[src/rtl/exe_sched_if.sv]
// Scheduler <-> controller signal bundle for exe_sched.
// All control lines are single-cycle pulses (no valid/ready pair): run, out_fin
// in; s_init, k_init, k_fin, done out. k_len/tile_num are sampled only with an accepted run.
interface exe_sched_if #(
  parameter int K_W = 8,
  parameter int T_W = 6
);
  logic           run;
  logic [K_W-1:0] k_len;
  logic [T_W-1:0] tile_num;
  logic           out_fin;
  logic           s_init;
  logic           k_init;
  logic           k_fin;
  logic [K_W-1:0] k_cnt;
  logic           busy;
  logic           done;
  logic           err;
  logic [15:0]    stall_cnt;

  modport master (
    output run, k_len, tile_num, out_fin,
    input  s_init, k_init, k_fin, k_cnt, busy, done, err, stall_cnt
  );

  modport slave (
    input  run, k_len, tile_num, out_fin,
    output s_init, k_init, k_fin, k_cnt, busy, done, err, stall_cnt
  );
endinterface

[src/rtl/exe_sched.sv]
// Execution scheduler: sequences per-tile k-loops, with at most two finished tiles awaiting drain.
// Optional macro EXE_SCHED_STALL_CNT_EN enables the K_WAIT cycle counter on stall_cnt.
module exe_sched #(
  parameter int K_W = 8,
  parameter int T_W = 6
) (
  input  logic        clk,
  input  logic        rst,
  exe_sched_if.slave  bus,
  output logic [2:0]  state_dbg
);

  localparam logic [2:0] IDLE   = 3'd0;
  localparam logic [2:0] S_INIT = 3'd1;
  localparam logic [2:0] K_WAIT = 3'd2;
  localparam logic [2:0] K_INIT = 3'd3;
  localparam logic [2:0] K_RUN  = 3'd4;
  localparam logic [2:0] K_FIN  = 3'd5;
  localparam logic [2:0] DRAIN  = 3'd6;
  localparam logic [2:0] DONE   = 3'd7;

  logic [2:0]     state, state_nxt;
  logic [K_W-1:0] k_len_q, k_last, k_cnt_q;
  logic [T_W-1:0] tile_num_q, tile_cnt;
  logic [1:0]     outstanding, out_nxt;
  logic           accept, last_tile, fin_inc, fin_dec, fin_spur;
  logic           s_init_q, k_init_q, k_fin_q, busy_q, done_q, err_q;

  assign accept    = (state == IDLE) && bus.run && (bus.tile_num != '0);
  assign k_last    = (k_len_q == '0) ? '0 : k_len_q - K_W'(1);
  assign last_tile = (tile_cnt == tile_num_q - T_W'(1));

  // A drain pulse coinciding with k_fin is paired with the tile finishing now.
  assign fin_inc  = (state == K_FIN);
  assign fin_spur = bus.out_fin && (outstanding == 2'd0) && !fin_inc;
  assign fin_dec  = bus.out_fin && !fin_spur;

  always_comb begin
    out_nxt = outstanding;
    if (fin_inc && !fin_dec && outstanding != 2'd2)
      out_nxt = outstanding + 2'd1;
    else if (fin_dec && !fin_inc)
      out_nxt = outstanding - 2'd1;
  end

  always_comb begin
    state_nxt = state;
    case (state)
      IDLE:    if (accept) state_nxt = S_INIT;
      S_INIT:  state_nxt = K_WAIT;
      K_WAIT:  if (outstanding < 2'd2) state_nxt = K_INIT;
      K_INIT:  state_nxt = K_RUN;
      K_RUN:   if (k_cnt_q == k_last) state_nxt = K_FIN;
      K_FIN:   state_nxt = last_tile ? DRAIN : K_WAIT;
      DRAIN:   if (outstanding == 2'd0) state_nxt = DONE;
      DONE:    state_nxt = IDLE;
      default: state_nxt = IDLE;
    endcase
  end

  always_ff @(posedge clk or posedge rst) begin
    if (rst) begin
      state       <= IDLE;
      outstanding <= 2'd0;
      k_len_q     <= '0;
      tile_num_q  <= '0;
      tile_cnt    <= '0;
      k_cnt_q     <= '0;
      err_q       <= 1'b0;
      s_init_q    <= 1'b0;
      k_init_q    <= 1'b0;
      k_fin_q     <= 1'b0;
      busy_q      <= 1'b0;
      done_q      <= 1'b0;
    end else begin
      state       <= state_nxt;
      outstanding <= out_nxt;
      if (accept) begin
        k_len_q    <= bus.k_len;
        tile_num_q <= bus.tile_num;
        tile_cnt   <= '0;
      end else if (fin_inc) begin
        tile_cnt <= tile_cnt + T_W'(1);
      end
      if (accept)
        err_q <= 1'b0;
      else if (fin_spur)
        err_q <= 1'b1;
      k_cnt_q  <= (state == K_RUN && state_nxt == K_RUN) ? k_cnt_q + K_W'(1) : '0;
      // Outputs are decoded from the next state so they line up with the state register.
      s_init_q <= (state_nxt == S_INIT);
      k_init_q <= (state_nxt == K_INIT);
      k_fin_q  <= (state_nxt == K_FIN);
      busy_q   <= (state_nxt != IDLE);
      done_q   <= (state_nxt == DONE);
    end
  end

`ifdef EXE_SCHED_STALL_CNT_EN
  logic [15:0] stall_q;
  always_ff @(posedge clk or posedge rst) begin
    if (rst)
      stall_q <= 16'd0;
    else if (accept)
      stall_q <= 16'd0;
    else if (state == K_WAIT && stall_q != 16'hFFFF)
      stall_q <= stall_q + 16'd1;
  end
  assign bus.stall_cnt = stall_q;
`else
  assign bus.stall_cnt = 16'd0;
`endif

  assign bus.s_init = s_init_q;
  assign bus.k_init = k_init_q;
  assign bus.k_fin  = k_fin_q;
  assign bus.k_cnt  = k_cnt_q;
  assign bus.busy   = busy_q;
  assign bus.done   = done_q;
  assign bus.err    = err_q;
  assign state_dbg  = state;

endmodule

[src/flat_wrapper.sv]
// flat-port wrapper written by rule: the top's interface ports become plain ports
module exe_sched_flat 
#(
  parameter int K_W = 8,
  parameter int T_W = 6
)
  (clk, rst, state_dbg, bus_run, bus_k_len, bus_tile_num, bus_out_fin, bus_s_init, bus_k_init, bus_k_fin, bus_k_cnt, bus_busy, bus_done, bus_err, bus_stall_cnt);
  exe_sched_if #(.K_W(K_W), .T_W(T_W)) bus_i ();
  input  logic clk;
  input  logic rst;
  output logic [2:0] state_dbg;
  input wire logic [$bits(bus_i.run)-1:0] bus_run;
  input wire logic [$bits(bus_i.k_len)-1:0] bus_k_len;
  input wire logic [$bits(bus_i.tile_num)-1:0] bus_tile_num;
  input wire logic [$bits(bus_i.out_fin)-1:0] bus_out_fin;
  output wire logic [$bits(bus_i.s_init)-1:0] bus_s_init;
  output wire logic [$bits(bus_i.k_init)-1:0] bus_k_init;
  output wire logic [$bits(bus_i.k_fin)-1:0] bus_k_fin;
  output wire logic [$bits(bus_i.k_cnt)-1:0] bus_k_cnt;
  output wire logic [$bits(bus_i.busy)-1:0] bus_busy;
  output wire logic [$bits(bus_i.done)-1:0] bus_done;
  output wire logic [$bits(bus_i.err)-1:0] bus_err;
  output wire logic [$bits(bus_i.stall_cnt)-1:0] bus_stall_cnt;
  assign bus_i.run = bus_run;
  assign bus_i.k_len = bus_k_len;
  assign bus_i.tile_num = bus_tile_num;
  assign bus_i.out_fin = bus_out_fin;
  assign bus_s_init = bus_i.s_init;
  assign bus_k_init = bus_i.k_init;
  assign bus_k_fin = bus_i.k_fin;
  assign bus_k_cnt = bus_i.k_cnt;
  assign bus_busy = bus_i.busy;
  assign bus_done = bus_i.done;
  assign bus_err = bus_i.err;
  assign bus_stall_cnt = bus_i.stall_cnt;
  exe_sched #(.K_W(K_W), .T_W(T_W)) u_core (.clk(clk), .rst(rst), .bus(bus_i), .state_dbg(state_dbg));
endmodule
[config.mk]
export PLATFORM = asap7
export DESIGN_NAME = exe_sched_flat
export DESIGN_NICKNAME = d
export VERILOG_FILES = /design/src/rtl/exe_sched_if.sv /design/src/rtl/exe_sched.sv /design/src/flat_wrapper.sv
export SDC_FILE = /design/constraint.sdc
export NUM_CORES = 1
export LEC_CHECK = 0
export ABC_CLOCK_PERIOD_IN_PS = 288
export BUFFER_PORTS_ARGS = -buffer_cell BUFx2_ASAP7_75t_R
export CORE_MARGIN = 1
export CORE_UTILIZATION = 55
export CORNER = BC
export CTS_CLUSTER_SIZE = 28
export DETAILED_ROUTE_END_ITERATION = 8
export MAX_ROUTING_LAYER = M5
export PLACE_DENSITY = 0.8
export SLEW_MARGIN = 20
export SYNTH_ARGS = -nofsm -noshare
export SYNTH_HDL_FRONTEND = slang
export SYNTH_SLANG_ARGS = --single-unit
[constraint.sdc]
# times in ps, capacitances in fF
create_clock -name clk -period 288 [get_ports clk]
set_clock_uncertainty 20 [all_clocks]
set_input_delay 14.4 -clock clk [delete_from_list [all_inputs] [get_ports clk]]
set_output_delay 14.4 -clock clk [all_outputs]
set_load 1 [all_outputs]
==> flow_metrics.env, run 1 <==
export IMPL_postCtsSetupBuffers=0
export IMPL_crit_slowest_cell="DFFASRHQNx1"
export IMPL_cts_sinks=39
export IMPL_finalSetupTns_ps=0
export IMPL_yosysSeqAreaShare=0.419
export IMPL_cts_buffers=5
export IMPL_cellLeakagePower_nw=22.2
export IMPL_detailedPlacementHpwl_microns=418
export IMPL_end_kind="flop"
export IMPL_cp_required_ps=293
export IMPL_crit_type="reg2reg"
export IMPL_p_comb_frac=0.522
export IMPL_clkPwrFrac=0.123
export IMPL_io_buffers=34
export IMPL_synth_cell_types=35
export IMPL_nets=386
export IMPL_yosysTopAreaCellShare=0.419
export IMPL_grt_max_degree=40
export IMPL_synth_top_cell_by_area="DFFASRHQNx1"
export IMPL_netlist_instances=250
export IMPL_setup_viol=0
export IMPL_core_rowCount=29
export IMPL_synth_warnings=1
export IMPL_die_w_microns=10.0
export IMPL_grt_setup_unrepaired="false"
export IMPL_critPathLaunchType="flop"
export IMPL_cts_root_buffer="BUFx2"
export IMPL_cts_tree="built"
export IMPL_hold_class="in2async"
export IMPL_avgSynthCellArea_sq_um=0.141
export IMPL_violations="negative hold slack"
export IMPL_grt_total_usage=0.0975
export IMPL_period_share=0.952
export IMPL_first_pass_iters=3
export IMPL_layout_common_cells="86 x BUFx2, 39 x DFFASRHQNx1, 39 x TIEHIx1"
export IMPL_initial_utilization=0.567
export IMPL_finalHoldViolations=2
export IMPL_ant_nets=0
export IMPL_multiInputGateArea_sq_um=16.5
export IMPL_p_switching_mw=0.363
export IMPL_path_clk_slew_ps=26
export IMPL_vias=2498
export IMPL_tightest_slew_ps=94.8
export IMPL_p_int_mw=0.636
export IMPL_die_h_microns=10.0
export IMPL_insertion_delay_ps=39
export IMPL_outcome="finished with violations"
export IMPL_arrival_ps=279
export IMPL_syn2layout_area_growth_pct=25.0
export IMPL_drtIter0Drc=83
export IMPL_overflow=0
export IMPL_critPathBufInv=0
export IMPL_first_global_vias=2344
export IMPL_ir_drop_uv=5120
export IMPL_synth_top_cells_by_area="DFFASRHQNx1 42%, NAND2x1 6.2%, OA21x2 5.5%, BUFx2 5.2%, XNOR2x2 5.0%"
export IMPL_crit_path_max_incr_delay_ps=60
export IMPL_place_inst=373
export IMPL_period_needed_ps=274
export IMPL_cap_viol_max_count=0
export IMPL_timing_hold_ws_ps=-1.50
export IMPL_swShare=0.363
export IMPL_drive_above_1_share=0.428
export IMPL_utilization=0.709
export IMPL_dieArea_sq_um=100
export IMPL_cts_htree_levels=2
export IMPL_p_seq_frac=0.355
export IMPL_max_clock_freq_ghz=3.65
export IMPL_antenna_cells=0
export IMPL_cp_cell_sequence="AND5x1 -> AO22x1 -> XNOR2x2 -> OR4x1 -> OR4x1 -> NAND3x2"
export IMPL_slew_headroom=0.704
export IMPL_cpMostUsedCell="OR4x1"
export IMPL_grt_pass1_wl_microns=984
export IMPL_final_cells=427
export IMPL_ios=51
export IMPL_cp_max_fo=10
export IMPL_via_per_inst=5.85
export IMPL_wire_per_inst_microns=1.37
export IMPL_layout_commonest_cell="BUFx2"
export IMPL_synth_cell_area_sq_um=35.3
export IMPL_power_density_nw_per_um2=22700
export IMPL_critPathTopFamily="simple AND/OR/NAND/NOR gates"
export IMPL_wirelength_microns=586
export IMPL_drc_errors=0
export IMPL_report_final_slew_viol_count=0
export IMPL_core_region_area_sq_um=62.2
export IMPL_n_fill_cell=341
export IMPL_seq_area_sq_um=14.8
export IMPL_gp_congestion=0.574
export IMPL_clk_path_buf_depth=2
export IMPL_ys_ff_latch=39
sequential cells by signal, indices dropped and copies added, names as in the netlist:
| register | cells |
|---|---|
| u_core.outstanding | 2 |
| u_core.bus.busy | 1 |
| u_core.bus.k_cnt | 8 |
| u_core.tile_cnt | 6 |
| u_core.state_dbg | 3 |
| u_core.bus.k_fin | 1 |
| u_core.bus.done | 1 |
| u_core.bus.k_init | 1 |
| u_core.bus.err | 1 |
| u_core.tile_num_q | 6 |
| u_core.bus.s_init | 1 |
| u_core.k_len_q | 8 |
worst register-to-register path: stages, from the launching register on:
cell and delay, ps:
DFFASRHQNx1 60, AND5x1 42, AO22x1 20, XNOR2x2 25, OR4x1 26, OR4x1 48, NAND3x2 21
cells in the mapped netlist:
library cell,n
DFFASRHQNx1,39
INVx1,28
BUFx2,25
NAND2x1,25
OA21x2,19
AND3x1,13
AO21x1,13
OR3x1,11
XNOR2x2,11
XOR2x2,7
OR2x2,6
AND4x1,5
AND4x2,5
NOR2x1,5
BUFx6f,4
OAI21x1,4
OR4x1,4
AND2x2,3
AND3x2,3
NAND3x1,3
AOI21x1,2
OA211x2,2
AND5x1,1
AND5x2,1
AO211x2,1
AO22x1,1
AO31x2,1
AOI211x1,1
BUFx3,1
BUFx4f,1
NAND3x2,1
NOR3x1,1
OA31x2,1
TIEHIx1,1
TIELOx1,1
metrics by stage:
| stage | power [mW] | area [sq um] | worst slack (ps) |
|---|---|---|---|
| floorplan | 0.788 | 37.6 | 40.6 |
| global placement | 0.821 | 39.9 | 22.1 |
| detailed placement | 0.827 | 39.9 | 20.2 |
| CTS | 0.998 | 44.1 | 14.6 |
| global route | 1.03 | 44.1 | 8.57 |
| finish | 0.998 | 44.1 | 13.9 |
area by class of cell:
type                    instances  area share
clock buffers                   8      0.0179
flip-flops and latches         39       0.336
well taps                      58      0.0384
repair buffers                 89       0.150
tie cells                      55      0.0546
inverters                      28      0.0278
multi-input cells             150       0.376
cells by family after synthesis:
group | count (synthesis) | share of synthesized area
AOI/OAI and AO/OA | 45 | 0.142
xor gates and xnor gates | 18 | 0.0819
buffers and inverters | 59 | 0.109
DFF | 39 | 0.419
other | 2 | 0.00248
and+or+nand+nor | 87 | 0.246
worst paths after layout:
check / depth (start not counted) / start / slack, ps / to
hold reg to reg: 2 / u_core.bus.err$_DFFE_PP0P_ / 31 / u_core.bus.err$_DFFE_PP0P_
setup / recovery: 6 / u_core.k_len_q[4]$_DFFE_PP0P_ / 14 / u_core.state_dbg[0]$_DFF_PP0_
min in group clk: 4 / bus_out_fin / 0.8 / u_core.outstanding[1]$_DFFE_PP0P_
max in group asynchronous: 5 / rst / 220 / u_core.k_len_q[1]$_DFFE_PP0P_
hold / removal: 5 / rst / -2 / u_core.outstanding[0]$_DFFE_PP0P_
setup reg to reg: 6 / u_core.k_len_q[4]$_DFFE_PP0P_ / 14 / u_core.state_dbg[0]$_DFF_PP0_
power groups by stage:
stage	Combinational, mW	Sequential [mW]	Clock (mW)
after CTS	0.520	0.353	0.125
after global routing	0.543	0.359	0.130
final	0.521	0.354	0.123
after global placement	0.464	0.357	0
after floorplan	0.461	0.327	0
after detailed placement	0.469	0.359	0
metal layers:
layer	up-vias	wire length [microns]	share of wire	track usage
M3	122	293	0.50	0.156
M2	1365	212	0.36	0.155
M7	-	0	0	-
M1	986	-	-	-
M4	25	57	0.097	0.0300
M5	0	22	0.038	0.0223
M6	0	0	0	-
repair_timing:
item,in CTS,in global routing
hold endpoints to repair,56,0
hold buffers,46,0
gates resized for setup,0,0
Note: power is estimated with default switching activity, not from simulation.
==> run 2: changes to the inputs <==
--- a/config.mk
+++ b/config.mk
@@ -5,8 +5,10 @@
 export SDC_FILE = /design/constraint.sdc
 export NUM_CORES = 1
 export LEC_CHECK = 0
+export ABC_AREA = 1
 export ABC_CLOCK_PERIOD_IN_PS = 288
 export BUFFER_PORTS_ARGS = -buffer_cell BUFx2_ASAP7_75t_R
+export CORE_ASPECT_RATIO = 0.5
 export CORE_MARGIN = 1
 export CORE_UTILIZATION = 55
 export CORNER = BC
==> flow_metrics.env, run 2 <==
export IMPL_outcome="completed"
export IMPL_drive_above_1_share=0.374
export IMPL_antenna_cells=0
export IMPL_cts_root_buffer="BUFx4"
export IMPL_period_share=0.954
export IMPL_finalSetupTns_ps=0
export IMPL_regToRegSetupSlack_ps=13
export IMPL_r2r_cells=11
export IMPL_p_int_mw=0.731
export IMPL_crit_type="reg2reg"
export IMPL_p_switching_mw=0.551
export IMPL_grt_setup_unrepaired="false"
export IMPL_crit_path_max_incr_delay_ps=62
export IMPL_place_area_sq_um=42.6
export IMPL_finalHoldViolations=0
export IMPL_crit_slowest_cell="DFFASRHQNx1"
export IMPL_crit_path_start="u_core.k_len_q[1]$_DFFE_PP0P_"
export IMPL_first_pass_iters=3
export IMPL_p_comb_frac=0.612
export IMPL_die_h_microns=7.87
export IMPL_first_global_vias=2662
export IMPL_design_area_sq_um=47.7
export IMPL_drc_errors=0
export IMPL_yosysTopAreaCellShare=0.390
export IMPL_die_w_microns=13.7
export IMPL_utilization=0.722
export IMPL_grt_total_usage=0.114
export IMPL_clkPwrFrac=0.114
export IMPL_netlist_instances=280
export IMPL_period_needed_ps=275
export IMPL_wl_m3_microns=361
export IMPL_critPathTopFamily="simple AND/OR/NAND/NOR gates"
export IMPL_synth_top_cell_by_area="DFFASRHQNx1"
export IMPL_synth_cell_types=32
export IMPL_layout_common_cells="93 x BUFx2, 39 x DFFASRHQNx1, 39 x TIEHIx1"
export IMPL_cpMostUsedCell="NAND2x2"
export IMPL_timing_hold_ws_ps=0.914
export IMPL_p_seq_frac=0.275
export IMPL_cts_tree="built"
export IMPL_layout_commonest_cell="BUFx2"
export IMPL_yosysMostFrequentCell="DFFASRHQNx1"
export IMPL_routed_wl_m4_microns=50
export IMPL_syn2layout_area_growth_pct=25.9
export IMPL_power_density_nw_per_um2=26900
export IMPL_nets=434
export IMPL_swShare=0.430
export IMPL_grt_max_degree=23
export IMPL_synth_cell_area_sq_um=37.9
export IMPL_reg2reg_from="u_core.k_len_q[1]$_DFFE_PP0P_"
export IMPL_synthFlopType="DFFASRHQNx1"
export IMPL_critPathBufInv=1
export IMPL_wirelength_microns=715
export IMPL_yosys_top_cells_count="39 x DFFASRHQNx1, 38 x INVx1, 34 x NOR2x1"
export IMPL_critPathCapture="u_core.bus.k_cnt[2]$_DFF_PP0_"
export IMPL_io_buffers=34
export IMPL_cp_max_fo=8
export IMPL_via_per_inst=5.86
export IMPL_max_clock_freq_ghz=3.64
export IMPL_dieArea_sq_um=108
export IMPL_postCtsHoldBufs=57
export IMPL_clk_path_buf_depth=2
export IMPL_path_clk_slew_ps=17
export IMPL_core_region_area_sq_um=66.1
export IMPL_core_rowCount=21
export IMPL_synth_top_cells_by_area="DFFASRHQNx1 39%, XOR2x2 8.5%, NOR2x1 7.8%, NAND2x1 5.3%, AO21x1 4.6%"
export IMPL_initial_utilization=0.573
export IMPL_ios=51
export IMPL_hold_class="in2reg"
export IMPL_cp_cell_sequence="NAND2x2 -> NOR2x2 -> NAND2x2 -> NAND2x2 -> OR2x2 -> NAND2x1 -> NOR2x1 -> NAND2x1 -> OAI21x1 -> BUFx3 -> NOR3x1"
export IMPL_power_mw=1.28
export IMPL_r2r_end="u_core.bus.k_cnt[2]$_DFF_PP0_"
export IMPL_cp_required_ps=296
export IMPL_topRoutingLayerUsed="M5"
export IMPL_ant_nets=0
export IMPL_cap_viol_max_count=0
export IMPL_cts_sinks=39
export IMPL_cts_htree_levels=2
export IMPL_wl_m2_microns=265
export IMPL_cellLeakagePower_nw=24.6
export IMPL_cts_buffers=5
export IMPL_avgSynthCellArea_sq_um=0.135
export IMPL_overflow=0
export IMPL_report_final_slew_viol_count=0
export IMPL_setup_viol=0
export IMPL_critPathLaunchType="flop"
export IMPL_cp_num_cells=11
export IMPL_end_kind="flop"
export IMPL_wire_per_inst_microns=1.56
export IMPL_ys_ff_latch=39
export IMPL_synth_warnings=1
export IMPL_vias=2689
export IMPL_arrival_ps=283
export IMPL_tightest_slew_ps=139
export IMPL_yosysSeqAreaShare=0.390
export IMPL_gp_congestion=0.554
export IMPL_detailedPlacementHpwl_microns=503
export IMPL_post_cts_resize_count=0
export IMPL_ir_drop_uv=9350
export IMPL_async_flop_share=1.00
export IMPL_insertion_delay_ps=42
export IMPL_grt_pass1_wl_microns=1200
export IMPL_drtIter0Drc=36
export IMPL_slew_headroom=0.566
export IMPL_postCtsSetupBuffers=0
[run 2: final cells by class]
type                            instances  area (sq um)
Sequential cell                        39          14.8
Fill cell                             314          18.4
Tie cell                               55          2.41
Inverter                               41          1.84
Multi-Input combinational cell        174          19.1
Timing Repair Buffer                  100          7.41
Clock buffer                            8         0.933
Tap cell                               42          1.22
[run 2: power by group through the flow]
stage | clock, mW | combinational (mW) | sequential [mW]
floorplan | 0 | 0.668 | 0.344
finish | 0.146 | 0.784 | 0.352
global route | 0.152 | 0.817 | 0.356
CTS | 0.147 | 0.778 | 0.350
global placement | 0 | 0.706 | 0.352
detailed placement | 0 | 0.717 | 0.355
[run 2: how the worst min path moves through the flow]
stage               startpoint                          endpoint  cells past startpoint  slack, ps
6_report       bus_tile_num[4]  u_core.tile_num_q[4]$_DFFE_PP0P_                      5        0.9
5_1_grt        bus_tile_num[0]  u_core.tile_num_q[0]$_DFFE_PP0P_                      5          1
4_1_cts        bus_tile_num[5]  u_core.tile_num_q[5]$_DFFE_PP0P_                      5        0.2
3_5_place_dp      bus_k_len[2]     u_core.k_len_q[2]$_DFFE_PP0P_                      2          9
3_3_place_gp      bus_k_len[2]     u_core.k_len_q[2]$_DFFE_PP0P_                      2          9
2_1_floorplan  bus_tile_num[5]  u_core.tile_num_q[5]$_DFFE_PP0P_                      1         -3
[run 2: tightest hold or removal path: stages]
cell	delay, ps
BUFx2	10
BUFx2	13
BUFx2	13
AO21x1	14
BUFx2	12
[run 2: metal layers]
| layer | up-vias | global-route usage |
|---|---|---|
| M4 | 43 | 0.0239 |
| M1 | 1074 | - |
| M2 | 1419 | 0.180 |
| M7 | - | - |
| M5 | 0 | 0.0287 |
| M6 | 0 | - |
| M3 | 153 | 0.191 |
[run 2: cells by family after synthesis]
logic type	Yosys count	synth area share
flops	39	0.390
other cells	2	0.00231
compound gates	47	0.129
simple gates	104	0.279
xor+xnor	23	0.0977
buf+inv	65	0.103
[run 2: through the flow]
| step | setup slack (ps) | std cells |
|---|---|---|
| final | 13.1 | 459 |
| after global routing | 5.42 | 459 |
| after CTS | 15.7 | 458 |
| after detailed placement | 19.4 | 393 |
| after global placement | 26.3 | 393 |
| after floorplan | 31.1 | 333 |
==> run 3: changes to the inputs <==
--- a/config.mk
+++ b/config.mk
@@ -10,12 +10,12 @@
 export BUFFER_PORTS_ARGS = -buffer_cell BUFx2_ASAP7_75t_R
 export CORE_ASPECT_RATIO = 0.5
 export CORE_MARGIN = 1
-export CORE_UTILIZATION = 55
+export CORE_UTILIZATION = 57
 export CORNER = BC
 export CTS_CLUSTER_SIZE = 28
 export DETAILED_ROUTE_END_ITERATION = 8
 export MAX_ROUTING_LAYER = M5
-export PLACE_DENSITY = 0.8
+export PLACE_DENSITY = 0.82
 export SLEW_MARGIN = 20
 export SYNTH_ARGS = -nofsm -noshare
 export SYNTH_HDL_FRONTEND = slang
==> flow_metrics.env, run 3 (synthesis results as in run 2) <==
export IMPL_r2r_cells=11
export IMPL_ir_drop_uv=10200
export IMPL_post_cts_resize_count=0
export IMPL_cap_viol_max_count=0
export IMPL_insertion_delay_ps=42
export IMPL_finalSetupTns_ps=0
export IMPL_layout_common_cells="88 x BUFx2, 39 x DFFASRHQNx1, 39 x TIEHIx1"
export IMPL_violations="negative hold slack"
export IMPL_cts_sinks=39
export IMPL_cp_max_fo=8
export IMPL_core_rowCount=21
export IMPL_max_clock_freq_ghz=3.64
export IMPL_report_final_slew_viol_count=0
export IMPL_cp_required_ps=297
export IMPL_clkPwrFrac=0.111
export IMPL_vias=2686
export IMPL_path_clk_slew_ps=19
export IMPL_p_comb_frac=0.615
export IMPL_ant_nets=0
export IMPL_arrival_ps=284
export IMPL_layout_commonest_cell="BUFx2"
export IMPL_gp_congestion=0.555
export IMPL_finalHoldViolations=3
export IMPL_wl_m3_microns=348
export IMPL_topRoutingLayerUsed="M5"
export IMPL_die_w_microns=13.5
export IMPL_p_seq_frac=0.274
export IMPL_clk_path_buf_depth=2
export IMPL_power_density_nw_per_um2=27000
export IMPL_timing_hold_ws_ps=-0.507
export IMPL_cts_tree="built"
export IMPL_wire_per_inst_microns=1.50
export IMPL_ios=51
export IMPL_critPathLaunchType="flop"
export IMPL_tightest_slew_ps=108
export IMPL_swShare=0.429
export IMPL_end_kind="flop"
export IMPL_grt_max_degree=23
export IMPL_overflow=0
export IMPL_antenna_cells=0
export IMPL_p_switching_mw=0.548
export IMPL_first_pass_iters=3
export IMPL_r2r_end="u_core.bus.k_cnt[6]$_DFF_PP0_"
export IMPL_nets=429
export IMPL_io_buffers=34
export IMPL_setup_viol=0
export IMPL_cts_htree_levels=2
export IMPL_grt_total_usage=0.112
export IMPL_drc_errors=0
export IMPL_reg2reg_from="u_core.k_len_q[1]$_DFFE_PP0P_"
export IMPL_grt_pass1_wl_microns=1170
export IMPL_crit_type="reg2reg"
export IMPL_p_int_mw=0.729
export IMPL_detailedPlacementHpwl_microns=498
export IMPL_grt_setup_unrepaired="false"
export IMPL_period_needed_ps=275
export IMPL_core_region_area_sq_um=65.2
export IMPL_die_h_microns=7.77
export IMPL_cts_buffers=5
export IMPL_regToRegSetupSlack_ps=13
export IMPL_postCtsHoldBufs=52
export IMPL_drive_above_1_share=0.367
export IMPL_via_per_inst=5.92
export IMPL_first_global_vias=2708
export IMPL_n_fill_cell=301
export IMPL_wirelength_microns=683
export IMPL_wl_m2_microns=250
export IMPL_postCtsSetupBuffers=0
export IMPL_initial_utilization=0.581
export IMPL_dieArea_sq_um=105
export IMPL_cellLeakagePower_nw=24.3
export IMPL_drtIter0Drc=87
export IMPL_outcome="finished with violations"
export IMPL_syn2layout_area_growth_pct=24.9
export IMPL_period_share=0.955
export IMPL_slew_headroom=0.662
export IMPL_cts_root_buffer="BUFx4"
export IMPL_routed_wl_m4_microns=56
export IMPL_hold_class="in2async"
==> run 3: changes by cell type in the layout (fill, tap and decap cells not counted) <==
cell / delta
BUFx12: +1
BUFx2: -5
BUFx3: +1
BUFx8: -2
==> run 3: power groups by stage <==
stage          clock network (mW)  logic, mW  registers, mW
4_1_cts                     0.144      0.783          0.348
6_report                    0.142      0.786          0.349
5_1_grt                     0.149      0.818          0.355
2_1_floorplan                   0      0.668          0.344
3_5_place_dp                    0      0.723          0.352
3_3_place_gp                    0      0.712          0.350
==> run 3: worst max-delay path by stage <==
stage	to	startpoint	slack, ps
6_report	u_core.bus.k_cnt[6]$_DFF_PP0_	u_core.k_len_q[1]$_DFFE_PP0P_	13
5_1_grt	u_core.bus.k_cnt[6]$_DFF_PP0_	u_core.k_len_q[1]$_DFFE_PP0P_	6
4_1_cts	u_core.bus.k_cnt[1]$_DFF_PP0_	u_core.k_len_q[1]$_DFFE_PP0P_	17
3_5_place_dp	u_core.bus.k_cnt[6]$_DFF_PP0_	u_core.k_len_q[1]$_DFFE_PP0P_	21
3_3_place_gp	u_core.bus.k_cnt[1]$_DFF_PP0_	u_core.k_len_q[1]$_DFFE_PP0P_	26
2_1_floorplan	u_core.bus.busy$_DFF_PP0_	u_core.k_len_q[4]$_DFFE_PP0P_	31
==> run 3: final cells by class <==
class | count | area, sq um | share of cell area
repair buffers | 95 | 7.06 | 0.149
well taps | 42 | 1.22 | 0.0259
clock buffers | 8 | 0.889 | 0.0188
flip-flops and latches | 39 | 14.8 | 0.312
multi-input cells | 174 | 19.1 | 0.404
tie cells | 55 | 2.41 | 0.0508
inverters | 41 | 1.84 | 0.0388
==> run 3: through the flow <==
| stage | utilization | instances | power (mW) | worst slack (ps) | area, sq um |
|---|---|---|---|---|---|
| after floorplan | - | 333 | 1.01 | 31.1 | 40.2 |
| after global placement | 0.654 | 394 | 1.06 | 26.2 | 42.6 |
| after detailed placement | 0.654 | 394 | 1.08 | 20.5 | 42.6 |
| after CTS | 0.726 | 454 | 1.27 | 17.0 | 47.3 |
| after global routing | 0.726 | 454 | 1.32 | 5.63 | 47.3 |
| final | 0.726 | 454 | 1.28 | 13.0 | 47.3 |
==> run 3: worst max-delay path, cell delays in order, from the launching register on <==
cell and delay (ps):
DFFASRHQNx1 62, NAND2x2 18, NOR2x2 22, NAND2x2 24
NAND2x2 11, OR2x2 19, NAND2x1 10, NOR2x1 9
NAND2x1 10, OAI21x1 13, BUFx3 27, NOR3x1 11
==> run 3: metal layers <==
layer | GRT usage | vias to the layer above
M1 | - | 1064
M2 | 0.184 | 1455
M3 | 0.185 | 132
M4 | 0.0275 | 35
M5 | 0.0228 | 0
M6 | - | 0
M7 | - | -
